[src/rtl/adc_sched_pkg.sv]
// Shared types and defaults for the ADC conversion scheduler.
package adc_sched_pkg;

  localparam int RESULT_W               = 16;
  localparam int DEFAULT_FIFO_DEPTH     = 4;
  localparam int DEFAULT_TIMEOUT_CYCLES = 1024;

  typedef enum logic [1:0] {
    ST_IDLE    = 2'd0,
    ST_START   = 2'd1,
    ST_WAIT    = 2'd2,
    ST_CAPTURE = 2'd3
  } state_e;

endpackage

[src/rtl/adc_sched_fifo.sv]
// Result FIFO with a registered head word; a pop while full frees the slot the
// same-cycle push writes, so full+push+pop never drops.
module adc_sched_fifo
  import adc_sched_pkg::*;
#(
  parameter int  DEPTH = DEFAULT_FIFO_DEPTH,
  localparam int AW    = $clog2(DEPTH),
  localparam int CW    = AW + 1
) (
  input  logic                clk,
  input  logic                rst_n,
  input  logic                flush_in,
  input  logic                push_in,
  input  logic [RESULT_W-1:0] push_data_in,
  input  logic                pop_in,
  output logic [RESULT_W-1:0] head_out,
  output logic                full_out,
  output logic                empty_out,
  output logic [CW-1:0]       count_out,
  output logic                drop_out
);

  logic [RESULT_W-1:0] mem_q [DEPTH];
  logic [RESULT_W-1:0] mem_d [DEPTH];
  logic [AW-1:0]       wr_q, wr_d, rd_q, rd_d;
  logic [CW-1:0]       count_q, count_d;
  logic [RESULT_W-1:0] head_q, head_d;
  logic                do_push, do_pop;

  assign empty_out = (count_q == '0);
  assign full_out  = (count_q == CW'(DEPTH));
  assign do_pop    = pop_in & ~empty_out;
  assign do_push   = push_in & (~full_out | do_pop);
  assign drop_out  = ~flush_in & push_in & full_out & ~do_pop;
  assign head_out  = head_q;
  assign count_out = count_q;

  always_comb begin
    mem_d   = mem_q;
    wr_d    = wr_q;
    rd_d    = rd_q;
    count_d = count_q;
    head_d  = head_q;
    if (flush_in) begin
      wr_d    = '0;
      rd_d    = '0;
      count_d = '0;
    end else begin
      if (do_push) begin
        mem_d[wr_q] = push_data_in;
        wr_d        = wr_q + 1'b1;
      end
      if (do_pop) rd_d = rd_q + 1'b1;
      count_d = count_q + CW'(do_push) - CW'(do_pop);
      // When the FIFO drains to nothing the head keeps its last word.
      if ((count_q - CW'(do_pop)) == '0) begin
        if (do_push) head_d = push_data_in;
      end else begin
        head_d = mem_q[rd_d];
      end
    end
  end

  always_ff @(posedge clk) begin
    if (!rst_n) begin
      wr_q    <= '0;
      rd_q    <= '0;
      count_q <= '0;
      head_q  <= '0;
    end else begin
      wr_q    <= wr_d;
      rd_q    <= rd_d;
      count_q <= count_d;
      head_q  <= head_d;
    end
  end

  always_ff @(posedge clk) begin
    mem_q <= mem_d;
  end

endmodule

[src/rtl/adc_conv_scheduler.sv]
// Arbitrates software and timer conversion requests, runs one ADC conversion at a
// time and queues results. ADC_SCHED_TIMEOUT_EN adds a WAIT-state watchdog.
module adc_conv_scheduler
  import adc_sched_pkg::*;
#(
  parameter int FIFO_DEPTH     = DEFAULT_FIFO_DEPTH,
  parameter int TIMEOUT_CYCLES = DEFAULT_TIMEOUT_CYCLES
) (
  input  logic                clk,
  input  logic                rst_n,
  input  logic                sw_start_in,
  input  logic [15:0]         timer_period_in,
  input  logic                clear_in,
  output logic                start_conversion_out,
  input  logic                conversion_finished_in,
  input  logic [RESULT_W-1:0] result_in,
  output logic [RESULT_W-1:0] result_data_out,
  output logic                result_valid_out,
  input  logic                result_ready_in,
  output logic                busy_out,
  output logic                overflow_out,
  output logic                timeout_out,
  output state_e              state_dbg_out
);

  localparam int CW = $clog2(FIFO_DEPTH) + 1;

  state_e              state_q, state_d;
  logic                fin_prev_q, fin_rise;
  logic [RESULT_W-1:0] cap_q, cap_d;
  logic                sw_pend_q, sw_pend_d, tmr_pend_q, tmr_pend_d;
  logic                sw_req, tmr_req, grant_sw, grant_tmr;
  logic [15:0]         tmr_cnt_q, tmr_cnt_d, period_prev_q;
  logic                period_chg, tmr_wrap;
  logic                overflow_q, overflow_d;
  logic                push, wd_expire;
  logic                fifo_full, fifo_empty, fifo_drop;
  logic [CW-1:0]       fifo_count;
  logic                unused_fifo;

  assign fin_rise  = conversion_finished_in & ~fin_prev_q;
  // clear_in wins over any request that would otherwise be granted this cycle.
  assign sw_req    = ~clear_in & (sw_start_in | sw_pend_q);
  assign tmr_req   = ~clear_in & (tmr_wrap | tmr_pend_q);
  assign grant_sw  = (state_q == ST_IDLE) & sw_req;
  assign grant_tmr = (state_q == ST_IDLE) & ~sw_req & tmr_req;

  assign period_chg = (timer_period_in != period_prev_q);
  assign tmr_wrap   = (timer_period_in != 16'd0) & ~period_chg &
                      (tmr_cnt_q == timer_period_in - 16'd1);

  always_ff @(posedge clk) begin
    if (!rst_n) state_q <= ST_IDLE;
    else        state_q <= state_d;
  end

  always_comb begin
    state_d = state_q;
    case (state_q)
      ST_IDLE:    if (sw_req | tmr_req) state_d = ST_START;
      ST_START:   state_d = ST_WAIT;
      ST_WAIT:    if (fin_rise) state_d = ST_CAPTURE;
                  else if (wd_expire) state_d = ST_IDLE;
      ST_CAPTURE: state_d = ST_IDLE;
      default:    state_d = ST_IDLE;
    endcase
  end

  always_comb begin
    start_conversion_out = (state_q == ST_START);
    busy_out             = (state_q != ST_IDLE);
    push                 = (state_q == ST_CAPTURE) & ~clear_in;
  end

  assign state_dbg_out = state_q;

  always_comb begin
    cap_d      = ((state_q == ST_WAIT) && fin_rise) ? result_in : cap_q;
    sw_pend_d  = ~clear_in & (sw_pend_q | sw_start_in) & ~grant_sw;
    tmr_pend_d = ~clear_in & (tmr_pend_q | tmr_wrap) & ~grant_tmr;
    tmr_cnt_d  = (period_chg || tmr_wrap || timer_period_in == 16'd0) ? 16'd0
                                                                      : tmr_cnt_q + 16'd1;
    overflow_d = ~clear_in & (overflow_q | fifo_drop);
  end

  always_ff @(posedge clk) begin
    if (!rst_n) begin
      fin_prev_q    <= 1'b0;
      cap_q         <= '0;
      sw_pend_q     <= 1'b0;
      tmr_pend_q    <= 1'b0;
      tmr_cnt_q     <= '0;
      period_prev_q <= '0;
      overflow_q    <= 1'b0;
    end else begin
      fin_prev_q    <= conversion_finished_in;
      cap_q         <= cap_d;
      sw_pend_q     <= sw_pend_d;
      tmr_pend_q    <= tmr_pend_d;
      tmr_cnt_q     <= tmr_cnt_d;
      period_prev_q <= timer_period_in;
      overflow_q    <= overflow_d;
    end
  end

  assign overflow_out = overflow_q;

`ifdef ADC_SCHED_TIMEOUT_EN
  localparam int WDW = $clog2(TIMEOUT_CYCLES + 1);
  logic [WDW-1:0] wd_cnt_q, wd_cnt_d;
  logic           timeout_q, timeout_d;

  // Expires on the TIMEOUT_CYCLES-th WAIT cycle unless the edge arrives then.
  assign wd_expire = (state_q == ST_WAIT) & ~fin_rise &
                     (wd_cnt_q == WDW'(TIMEOUT_CYCLES - 1));

  always_comb begin
    wd_cnt_d  = (state_q == ST_WAIT) ? wd_cnt_q + 1'b1 : '0;
    timeout_d = ~clear_in & (timeout_q | wd_expire);
  end

  always_ff @(posedge clk) begin
    if (!rst_n) begin
      wd_cnt_q  <= '0;
      timeout_q <= 1'b0;
    end else begin
      wd_cnt_q  <= wd_cnt_d;
      timeout_q <= timeout_d;
    end
  end

  assign timeout_out = timeout_q;
`else
  logic unused_timeout;
  assign unused_timeout = (TIMEOUT_CYCLES != 0);
  assign wd_expire      = 1'b0;
  assign timeout_out    = 1'b0;
`endif

  adc_sched_fifo #(.DEPTH(FIFO_DEPTH)) u_fifo (
    .clk          (clk),
    .rst_n        (rst_n),
    .flush_in     (clear_in),
    .push_in      (push),
    .push_data_in (cap_q),
    .pop_in       (result_ready_in),
    .head_out     (result_data_out),
    .full_out     (fifo_full),
    .empty_out    (fifo_empty),
    .count_out    (fifo_count),
    .drop_out     (fifo_drop)
  );

  assign result_valid_out = ~fifo_empty;
  assign unused_fifo      = ^{fifo_full, fifo_count};

endmodule

[config.mk]
export PLATFORM = asap7
export DESIGN_NAME = adc_conv_scheduler
export DESIGN_NICKNAME = d
export VERILOG_FILES = /design/src/rtl/adc_sched_pkg.sv /design/src/rtl/adc_sched_fifo.sv /design/src/rtl/adc_conv_scheduler.sv
export SDC_FILE = /design/constraint.sdc
export NUM_CORES = 1
export LEC_CHECK = 0
export ABC_CLOCK_PERIOD_IN_PS = 780
export BUFFER_PORTS_ARGS = -buffer_cell BUFx2_ASAP7_75t_R
export CAP_MARGIN = 5
export CORE_ASPECT_RATIO = 0.8
export CORE_MARGIN = 1
export CORE_UTILIZATION = 57
export CORNER = TC
export CTS_BUF_LIST = BUFx8_ASAP7_75t_R
export CTS_CLUSTER_SIZE = 30
export DETAILED_ROUTE_END_ITERATION = 16
export GPL_ROUTABILITY_DRIVEN = 0
export GPL_TIMING_DRIVEN = 0
export PLACE_DENSITY = 0.76
export SLEW_MARGIN = 20
export SYNTH_ARGS = -nofsm -noshare
export SYNTH_HDL_FRONTEND = slang
export SYNTH_HIERARCHICAL = 1
export SYNTH_MINIMUM_KEEP_SIZE = 0
export SYNTH_SLANG_ARGS = --single-unit
[constraint.sdc]
# times in ps, capacitances in fF
create_clock -name clk -period 780 [get_ports clk]
set_input_delay 39 -clock clk [delete_from_list [all_inputs] [get_ports clk]]
set_output_delay 39 -clock clk [all_outputs]
set_load 3 [all_outputs]
# After elaboration in Yosys (flattened, before gate mapping)
# Index checks and enable logic that the tools add are counted.
# word_totals
ff_bits	141
inputBits	38
# op_classes
add_sub_neg	7
magnitude_cmp	3
n_eq_ne	9
n_mux	13
bitwise	34
n_reduce_logical	15
# ops
op	n
$mux W16	5
$bwmux W64	1
$bmux W16 S2	1
$demux W16 S2	1
$and A1 B1 Y1	17
$add A16 B1 Y16 const B	1
$eq A16 B16 Y1	1
$logic_not A16 Y1	1
$ne A16 B16 Y1	1
$reduce_bool A16 Y1	1
$sub A16 B1 Y16 const B	1
$not A1 Y1	10
$mux W2	4
$pmux W2 S4	1
$ge A3 B3 Y1 const B	2
$logic_not A3 Y1	2
$not A2 Y3	2
$reduce_and A2 Y1	3
$sub A3 B1 Y3	2
$or A1 B1 Y1	5
$add A2 B1 Y2 const B	2
$eq A2 B2 Y1 const B	2
$ne A2 B1 Y1 const B	2
$reduce_or A2 Y1	2
other kinds (9)	11

# Depth between registers and ports, before layout
# Gate-level depths: netlist of run 1.
# logic_depth
word_depth	10
ltp_mapped	10

# Modules after synthesis
# Netlist of run 1, hierarchy kept.
# by_module_without_submodules
module	instances	cells_each	area_each_um2
adc_sched_fifo	1	470	62.417
adc_conv_scheduler	1	307	41.232

# Least setup slack after synthesis of run 1
# No wires, ideal clock.
# synth_path
path_type	register -> register
from	reg tmr_cnt_q[1]
to	reg tmr_cnt_q[15]
arrival_ps	367.2
t_required_ps	759.7
path_slack_ps	392.5
stages_incl_launch_ff	9
period_less_slack_ps	387.5
path_cell_list	DFFHQNx1 BUFx6f OR5x1 OR4x1 OR3x1 OR4x1 OR3x1 XOR2x2 AND3x1
# synth_via
elab_chain_len	5
word_cells_on_any_way	6
cone_classes	add/sub: 1; eq/ne: 1; bitwise: 1; reduce/logical: 3
# synth_rtl
item	line_no	rtl
from (decl)	adc_conv_scheduler.sv:33	logic [15:0] tmr_cnt_q, tmr_cnt_d, period_prev_q;
from (signal assigned)	adc_conv_scheduler.sv:100	tmr_cnt_q <= tmr_cnt_d;
branches (longest 5 deep; another with $add A16 B1 Y16)	-	
# Parallel ways; which one is timed is not known.
# A chain may end at the register's enable or synchronous reset.

# Worst setup path in the final report of run 1
# Same ends and word-level chain as after synthesis.

==> impl_metrics.toml, run 1 <==
[run_status]
status = "complete, no violations"

[worst_setup_path]
r2r_start = "tmr_cnt_q[1]$_SDFF_PP0_"
crit_arrival_ps = 461
critPathBufInv = 1
cp_top_family = "simple AND/OR/NAND/NOR gates"
r2r_cells = 8
endpoint_kind = "flop"
critPathKind = "flop to flop"
max_stage_delay_ps = 60
slowest_stage = "OR5x1"
critPathMaxFanout = 7
start_kind = "flop"
required_ps = 832
crit_path_cell_trace = "BUFx6f, OR5x1, OR4x1, OR3x1, OR4x1, OR3x1, XOR2x2, AND3x1"
reg2reg_to = "tmr_cnt_q[15]$_SDFF_PP0_"
rrSetupSlack_ps = 371

[placed_design]
hpwl_mm = 1.56
portBuffers = 52
place_inst = 916
place_ws_ps = 373

[logic_synthesis]
syn_nets = 815
avgSynthCellArea_um2 = 0.133
synthCells = 776
yosysWarnings = 33
synth_area_um2 = 104

[hold_path]
min_to = "period_prev_q[14]$_SDFF_PN0_"
hp-class = "input pin to flop"
hold_start = "timer_period_in[14]"
whs_path_depth = 2

[cells_and_area]
fill_cells = 907
mostFrequentLayoutCell = "DFFHQNx1"
seq_area_um2 = 41.1
num_antenna_cells = 0
syn_to_final_growth_pct = 12.2
final_cells = 954
nets = 892
drive_gt1_frac = 0.411
final_cell_mix = "DFFHQNx1, BUFx2, NAND2x1"
multi_input_area_um2 = 54.9

[sta]
worst_pin_slew_ps = 73.5
setup_violations = 0
slew_violations = 0
rsz0062_at_grt = "false"
setup-tns-final_ps = 0
fin_skew_ps = 5.16
slew_headroom = 0.770
hold_viol = 0
clock.fmax_ghz = 2.45
min_period_ps = 409
worst_slack_ps = 371
timing.final.crit_share = 0.524

[floorplan]
ioPinCount = 61
dieArea_um2 = 240
core_area_um2 = 178
die_x_um = 17.1
rows = 44
initial_core_util = 0.581
dieHeight_um = 14.1

[grt]
track_usage = 0.107
overflow = 0
grt_max_degree = 17
grt_pass1_wl_mm = 3.24
grt_pass1_vias = 6610

[route]
postRouteAntennaNets = 0
drtIter0Drc = 107
routed_wl_mm = 2.07
firstDrtPassIters = 4
wl_per_cell_um = 2.17
dr_wl_m4_um = 270
route.m3.wl_um = 900
num_vias = 7204
drc_errors = 0
drt-m2-wl_um = 850
vias_per_cell = 7.55

[clocking]
cts_hold_buf = 1
numCtsBuffers = 17
cts_tree = "done"
post-cts-setup-buffer-count = 0
root_buffer = "BUFx8"
clock_latency_ps = 66
cts.repair.resized = 0
cts_buffer_depth = 2
clkSinkCount = 141
cts.clk_slew.worst_paths_ps = 20
htreeDepth = 4

[power_and_ir_drop]
finalPower_mw = 0.476
ir_drop_v = 0.00188
p_per_area_nw_per_um2 = 4090
leakage_nw = 112

[job]
drv_cap = 0
[how the worst max path moves through the flow]
stage | startpoint | cells after the start | end | slack [ps]
after floorplan | tmr_cnt_q[1]$_SDFF_PP0_ | 8 | tmr_cnt_q[15]$_SDFF_PP0_ | 392
after global placement | tmr_cnt_q[1]$_SDFF_PP0_ | 8 | tmr_cnt_q[15]$_SDFF_PP0_ | 379
after CTS | tmr_cnt_q[1]$_SDFF_PP0_ | 8 | tmr_cnt_q[15]$_SDFF_PP0_ | 373
after global routing | tmr_cnt_q[1]$_SDFF_PP0_ | 8 | tmr_cnt_q[15]$_SDFF_PP0_ | 362
after detailed placement | tmr_cnt_q[1]$_SDFF_PP0_ | 8 | tmr_cnt_q[15]$_SDFF_PP0_ | 373
final | tmr_cnt_q[1]$_SDFF_PP0_ | 8 | tmr_cnt_q[15]$_SDFF_PP0_ | 371
[power by group]
group | internal [mW] | switching [mW] | total (mW)
registers | 0.227 | 0.00694 | 0.234
logic | 0.0288 | 0.0216 | 0.0504
clock network | 0.0882 | 0.103 | 0.191
[state kept, by name, indices dropped and copies added, names as in the netlist]
register          count
u_fifo/rd_q           2
overflow_out          1
u_fifo/head_out      16
u_fifo/mem_q         64
cap_q                16
u_fifo/count_out      3
tmr_cnt_q            16
period_prev_q        16
u_fifo/wr_q           2
sw_pend_q             1
fin_prev_q            1
state_dbg_out         2
tmr_pend_q            1
[through the flow]
step           utilization  area [µm²]  hold slack [ps]
2_1_floorplan            -         104             46.0
3_3_place_gp         0.616         110             51.6
3_5_place_dp         0.616         110             51.9
4_1_cts              0.649         116            0.706
5_1_grt              0.651         116          0.00492
6_report             0.651         116             2.85
[layout make-up]
cell class,instances,share of cell area
well taps,88,0.0221
flip-flops and latches,141,0.354
clock buffers,17,0.0256
inverters,62,0.0238
clock inverters,15,0.0246
plain buffers,57,0.0412
repair buffers,58,0.0364
multi-input cells,515,0.472
tie cells,1,0.000376
[layer usage]
layer | global-route usage | part of all wire
M2 | 0.269 | 0.41
M3 | 0.191 | 0.43
M4 | 0.0447 | 0.13
M5 | 0.0237 | 0.023
M6 | 0 | 0
M7 | 0 | 0
Power figures use the tool's default switching activity.
==> run 2: changes to the inputs <==
ABC_CLOCK_PERIOD_IN_PS = 400   (was 780)
clock period = 400 ps   (was 780 ps; I/O delays follow)
==> impl_metrics.toml, run 2 (synthesis gave the netlist of run 1 again) <==
[run_status]
status = "complete, no violations"

[route]
wl_per_cell_um = 2.12
dr_wl_m4_um = 283
route.m3.wl_um = 945
vias_per_cell = 7.33
firstDrtPassIters = 4
num_vias = 7379
drc_errors = 0
routed_wl_mm = 2.13
drt-m2-wl_um = 854
drtIter0Drc = 124
postRouteAntennaNets = 0

[cells_and_area]
drive_gt1_frac = 0.444
nets = 944
mostFrequentLayoutCell = "BUFx2"
final_util = 0.673
final_cells = 1006
syn_to_final_growth_pct = 15.9
num_antenna_cells = 0
seq_area_um2 = 41.1
final_cell_mix = "BUFx2, DFFHQNx1, NAND2x1"
fill_cells = 878
multi_input_area_um2 = 54.9
largest-register = "u_fifo/mem_q"
largest_reg_flops = 64
design_area_um2 = 120

[hold_path]
hp-class = "input pin to flop"
hold_start = "timer_period_in[0]"
whs_path_depth = 3
min_to = "period_prev_q[0]$_SDFF_PN0_"

[clocking]
htreeDepth = 4
root_buffer = "BUFx8"
numCtsBuffers = 17
cts.repair.resized = 0
cts_buffer_depth = 2
clkSinkCount = 141
clock_latency_ps = 67
cts_tree = "done"
cts.clk_slew.worst_paths_ps = 22

[grt]
track_usage = 0.109
grt_pass1_wl_mm = 3.31
m3_usage = 0.198
use_m2 = 0.271
grt_util_m4 = 0.0446
overflow = 0
grt_pass1_vias = 6811
grt_max_degree = 17
grt.busiest_layer = "M2"

[sta]
worst_pin_slew_ps = 75.2
slew_headroom = 0.765
timing.final.crit_share = 0.981
setup_violations = 0
slew_violations = 0
rsz0062_at_grt = "false"
fin_skew_ps = 6.10
worst_slack_ps = 7.51
min_period_ps = 392
clock.fmax_ghz = 2.55
hold_viol = 0

[floorplan]
dieHeight_um = 14.1
core_area_um2 = 178
rows = 44
ioPinCount = 61
die_x_um = 17.1
initial_core_util = 0.581
dieArea_um2 = 240

[worst_setup_path]
r2r_cells = 8
required_ps = 452
critPathKind = "flop to flop"
crit_arrival_ps = 444
reg2reg_to = "tmr_cnt_q[15]$_SDFF_PP0_"
critPathMaxFanout = 7
rrSetupSlack_ps = 8
start_kind = "flop"
r2r_start = "tmr_cnt_q[1]$_SDFF_PP0_"
endpoint_kind = "flop"

[job]
drv_cap = 0

[placed_design]
place_ws_ps = -6.74
portBuffers = 52
place_inst = 916
hpwl_mm = 1.56
placed_area_um2 = 110

[power_and_ir_drop]
finalPower_mw = 0.937
pwr-share-clk = 0.400
power_frac_comb = 0.114
intPower_mw = 0.676
switching_share = 0.278
seq_power_share = 0.487
p_per_area_nw_per_um2 = 7800
ir_drop_v = 0.00368
switching_power_mw = 0.260
leakage_nw = 116
## run 2: metal layers
metal	up-vias	part of all wire
M7	-	0
M6	0	0
M5	0	0.021
M4	59	0.13
M3	509	0.44
M2	3891	0.40
M1	2920	-
## run 2: how the worst max path moves through the flow
stage	startpoint	endpoint	slack, ps	cells past startpoint
after floorplan	tmr_cnt_q[1]$_SDFF_PP0_	tmr_cnt_q[15]$_SDFF_PP0_	12	8
after global placement	tmr_cnt_q[1]$_SDFF_PP0_	tmr_cnt_q[15]$_SDFF_PP0_	-0.6	8
after detailed placement	tmr_cnt_q[1]$_SDFF_PP0_	tmr_cnt_q[15]$_SDFF_PP0_	-7	8
after CTS	tmr_cnt_q[1]$_SDFF_PP0_	tmr_cnt_q[15]$_SDFF_PP0_	7	8
after global routing	tmr_cnt_q[1]$_SDFF_PP0_	tmr_cnt_q[15]$_SDFF_PP0_	0.8	8
final	tmr_cnt_q[1]$_SDFF_PP0_	tmr_cnt_q[15]$_SDFF_PP0_	8	8
## run 2: final cells by class
class	count	share of cell area
Multi-Input combinational cell	515	0.457
Timing Repair Buffer	110	0.0672
Tap cell	88	0.0214
Clock buffer	17	0.0248
Clock inverter	15	0.0238
Inverter	62	0.0231
Sequential cell	141	0.343
Buffer	57	0.0398
Tie cell	1	0.000364
## run 2: repair_timing
action | in CTS | in global routing
setup buffers | 1 | 2
hold endpoints to repair | 45 | 13
pin swaps | 1 | 1
setup endpoints to repair | 1 | 1
hold buffers | 42 | 13
## run 2: critical path, stage by stage, from the launching register on
cell	delay (ps)
DFFHQNx1	55
BUFx6f	25
OR5x1	60
OR4x1	54
OR3x1	45
OR4x1	43
OR3x1	36
XOR2x2	36
AND3x1	24
## run 2: stage by stage
| step | TNS, ps | hold WS, ps |
|---|---|---|
| floorplan | 0 | 27.0 |
| global route | 0 | 0.0119 |
| detailed placement | -6.74 | 49.8 |
| global placement | -0.630 | 49.1 |
| CTS | 0 | 0.200 |
| finish | 0 | 2.17 |
## run 2: power groups by stage
stage / clock (mW) / combinational [mW] / sequential [mW]
detailed placement: 0 / 0.0963 / 0.471
finish: 0.374 / 0.106 / 0.456
CTS: 0.375 / 0.104 / 0.456
floorplan: 0 / 0.0799 / 0.469
global route: 0.389 / 0.111 / 0.456
global placement: 0 / 0.0949 / 0.470
==> run 3: changes to the inputs <==
CORE_MARGIN = 0.5   (was 1)
==> impl_metrics.toml, run 3 (synthesis gave the netlist of run 1 again) <==
[worst_setup_path]
reg2reg_to = "tmr_cnt_q[15]$_SDFF_PP0_"
slowest_stage = "OR5x1"
crit_path_cell_trace = "BUFx6f, OR5x1, OR4x1, OR3x2, OR4x1, OR3x1, XOR2x2, AND3x1"
required_ps = 449
crit_arrival_ps = 438
endpoint_kind = "flop"
r2r_start = "tmr_cnt_q[1]$_SDFF_PP0_"
rrSetupSlack_ps = 11
r2r_cells = 8
start_kind = "flop"
max_stage_delay_ps = 60
path_common_cell = "OR4x1"
critPathKind = "flop to flop"
critPathMaxFanout = 7

[grt]
grt_pass1_wl_mm = 3.30
track_usage = 0.124
grt.busiest_layer = "M2"
use_m2 = 0.318
m3_usage = 0.228
grt_max_degree = 17
overflow = 0
grt_util_m4 = 0.0355
grt_pass1_vias = 6707

[route]
firstDrtPassIters = 4
vias_per_cell = 7.39
num_vias = 7287
drc_errors = 0
wl_per_cell_um = 2.10
drtIter0Drc = 143
routed_wl_mm = 2.07
postRouteAntennaNets = 0

[sta]
slew_headroom = 0.765
setup_violations = 0
worst_hold_slack_ps = 1.24
clock.fmax_ghz = 2.57
min_period_ps = 389
timing.final.crit_share = 0.972
hold_viol = 0
fin_skew_ps = 4.39
slew_violations = 0
worst_slack_ps = 11.1
worst_pin_slew_ps = 75.1
rsz0062_at_grt = "false"

[clocking]
clkSinkCount = 141
root_buffer = "BUFx8"
cts_tree = "done"
cts.clk_slew.worst_paths_ps = 16
numCtsBuffers = 17
cts_buffer_depth = 2
clock_latency_ps = 63
htreeDepth = 4

[cells_and_area]
num_antenna_cells = 0
fill_cells = 881
syn_to_final_growth_pct = 13.1
largest-register = "u_fifo/mem_q"
mostFrequentLayoutCell = "DFFHQNx1"
design_area_um2 = 117
final_cell_mix = "DFFHQNx1, BUFx2, NAND2x1"
nets = 925
drive_gt1_frac = 0.433
largest_reg_flops = 64

[run_status]
status = "complete, no violations"

[power_and_ir_drop]
ir_drop_v = 0.00322
p_per_area_nw_per_um2 = 7670
leakage_nw = 113
finalPower_mw = 0.899

[floorplan]
core_area_um2 = 178
dieArea_um2 = 210
dieHeight_um = 13.1
ioPinCount = 61
die_x_um = 16.1
rows = 44
initial_core_util = 0.581

[placed_design]
hpwl_mm = 1.53
portBuffers = 52
place_ws_ps = -4.90
placed_area_um2 = 110

[hold_path]
whs_path_depth = 3
hold_start = "clear_in"
min_to = "u_fifo/count_out[1]$_SDFF_PP0_"
hp-class = "input pin to flop"

[job]
drv_cap = 0
==> run 3: cell types whose count changed in the layout (fill, tap and decap cells not counted), moves of 2 or more <==
cell | before | now
CKINVDCx6p67 | 4 | 0
INVx2 | 1 | 4
BUFx3 | 11 | 9
INVx8 | 3 | 0
INVx6 | 4 | 1
INVx4 | 0 | 2
INVx3 | 1 | 4
BUFx2 | 149 | 132
BUFx8 | 17 | 20
==> run 3: worst max path at each step <==
stage | start | endpoint | slack [ps]
floorplan | tmr_cnt_q[1]$_SDFF_PP0_ | tmr_cnt_q[15]$_SDFF_PP0_ | 12
global placement | tmr_cnt_q[0]$_SDFF_PP0_ | tmr_cnt_q[15]$_SDFF_PP0_ | 0.2
detailed placement | tmr_cnt_q[1]$_SDFF_PP0_ | tmr_cnt_q[15]$_SDFF_PP0_ | -5
CTS | tmr_cnt_q[1]$_SDFF_PP0_ | tmr_cnt_q[15]$_SDFF_PP0_ | 8
global route | tmr_cnt_q[1]$_SDFF_PP0_ | tmr_cnt_q[15]$_SDFF_PP0_ | 2
finish | tmr_cnt_q[1]$_SDFF_PP0_ | tmr_cnt_q[15]$_SDFF_PP0_ | 11
==> run 3: stage by stage <==
step | TNS, ps | cells | util
CTS | 0 | 984 | 0.656
floorplan | 0 | 776 | -
finish | 0 | 986 | 0.657
global route | 0 | 986 | 0.657
detailed placement | -4.90 | 916 | 0.616
global placement | 0 | 916 | 0.616
==> run 3: critical path: cells and delay by family, from the launching register on <==
family	cells	cell delay, ps
xor+xnor	1	36
buf+inv	1	24
flops	1	53
simple gates	6	260
==> run 3: timing repair <==
item | in CTS | in global routing
pin swaps | 1 | 1
endpoints found under the setup margin | 1 | 1
hold buffers | 36 | 2
cloned | 0 | 0
endpoints found under the hold margin | 43 | 2
setup buffers | 1 | 0
resized for setup | 0 | 1
==> run 3: layout make-up <==
class,count,area (µm²),share of cell area
Clock inverter,11,0.816,0.00697
Inverter,62,2.77,0.0237
Multi-Input combinational cell,515,54.9,0.468
Tap cell,88,2.57,0.0219
Timing Repair Buffer,91,6.65,0.0568
Tie cell,1,0.0437,0.000374
Clock buffer,20,3.50,0.0299
Buffer,57,4.78,0.0408
Sequential cell,141,41.1,0.351
==> run 3: metal layers <==
layer / vias to the layer above / wire (µm)
M7: - / 0
M6: 0 / 0
M5: 0 / 38
M4: 51 / 252
M3: 502 / 926
M2: 3853 / 855
M1: 2881 / -
==> run 3: power by group <==
group / leakage, nW / internal (mW) / switching [mW]
clock network: 5.64 / 0.179 / 0.159
registers: 31.1 / 0.444 / 0.0135
logic: 76.7 / 0.0600 / 0.0434
total: 113 / 0.683 / 0.216
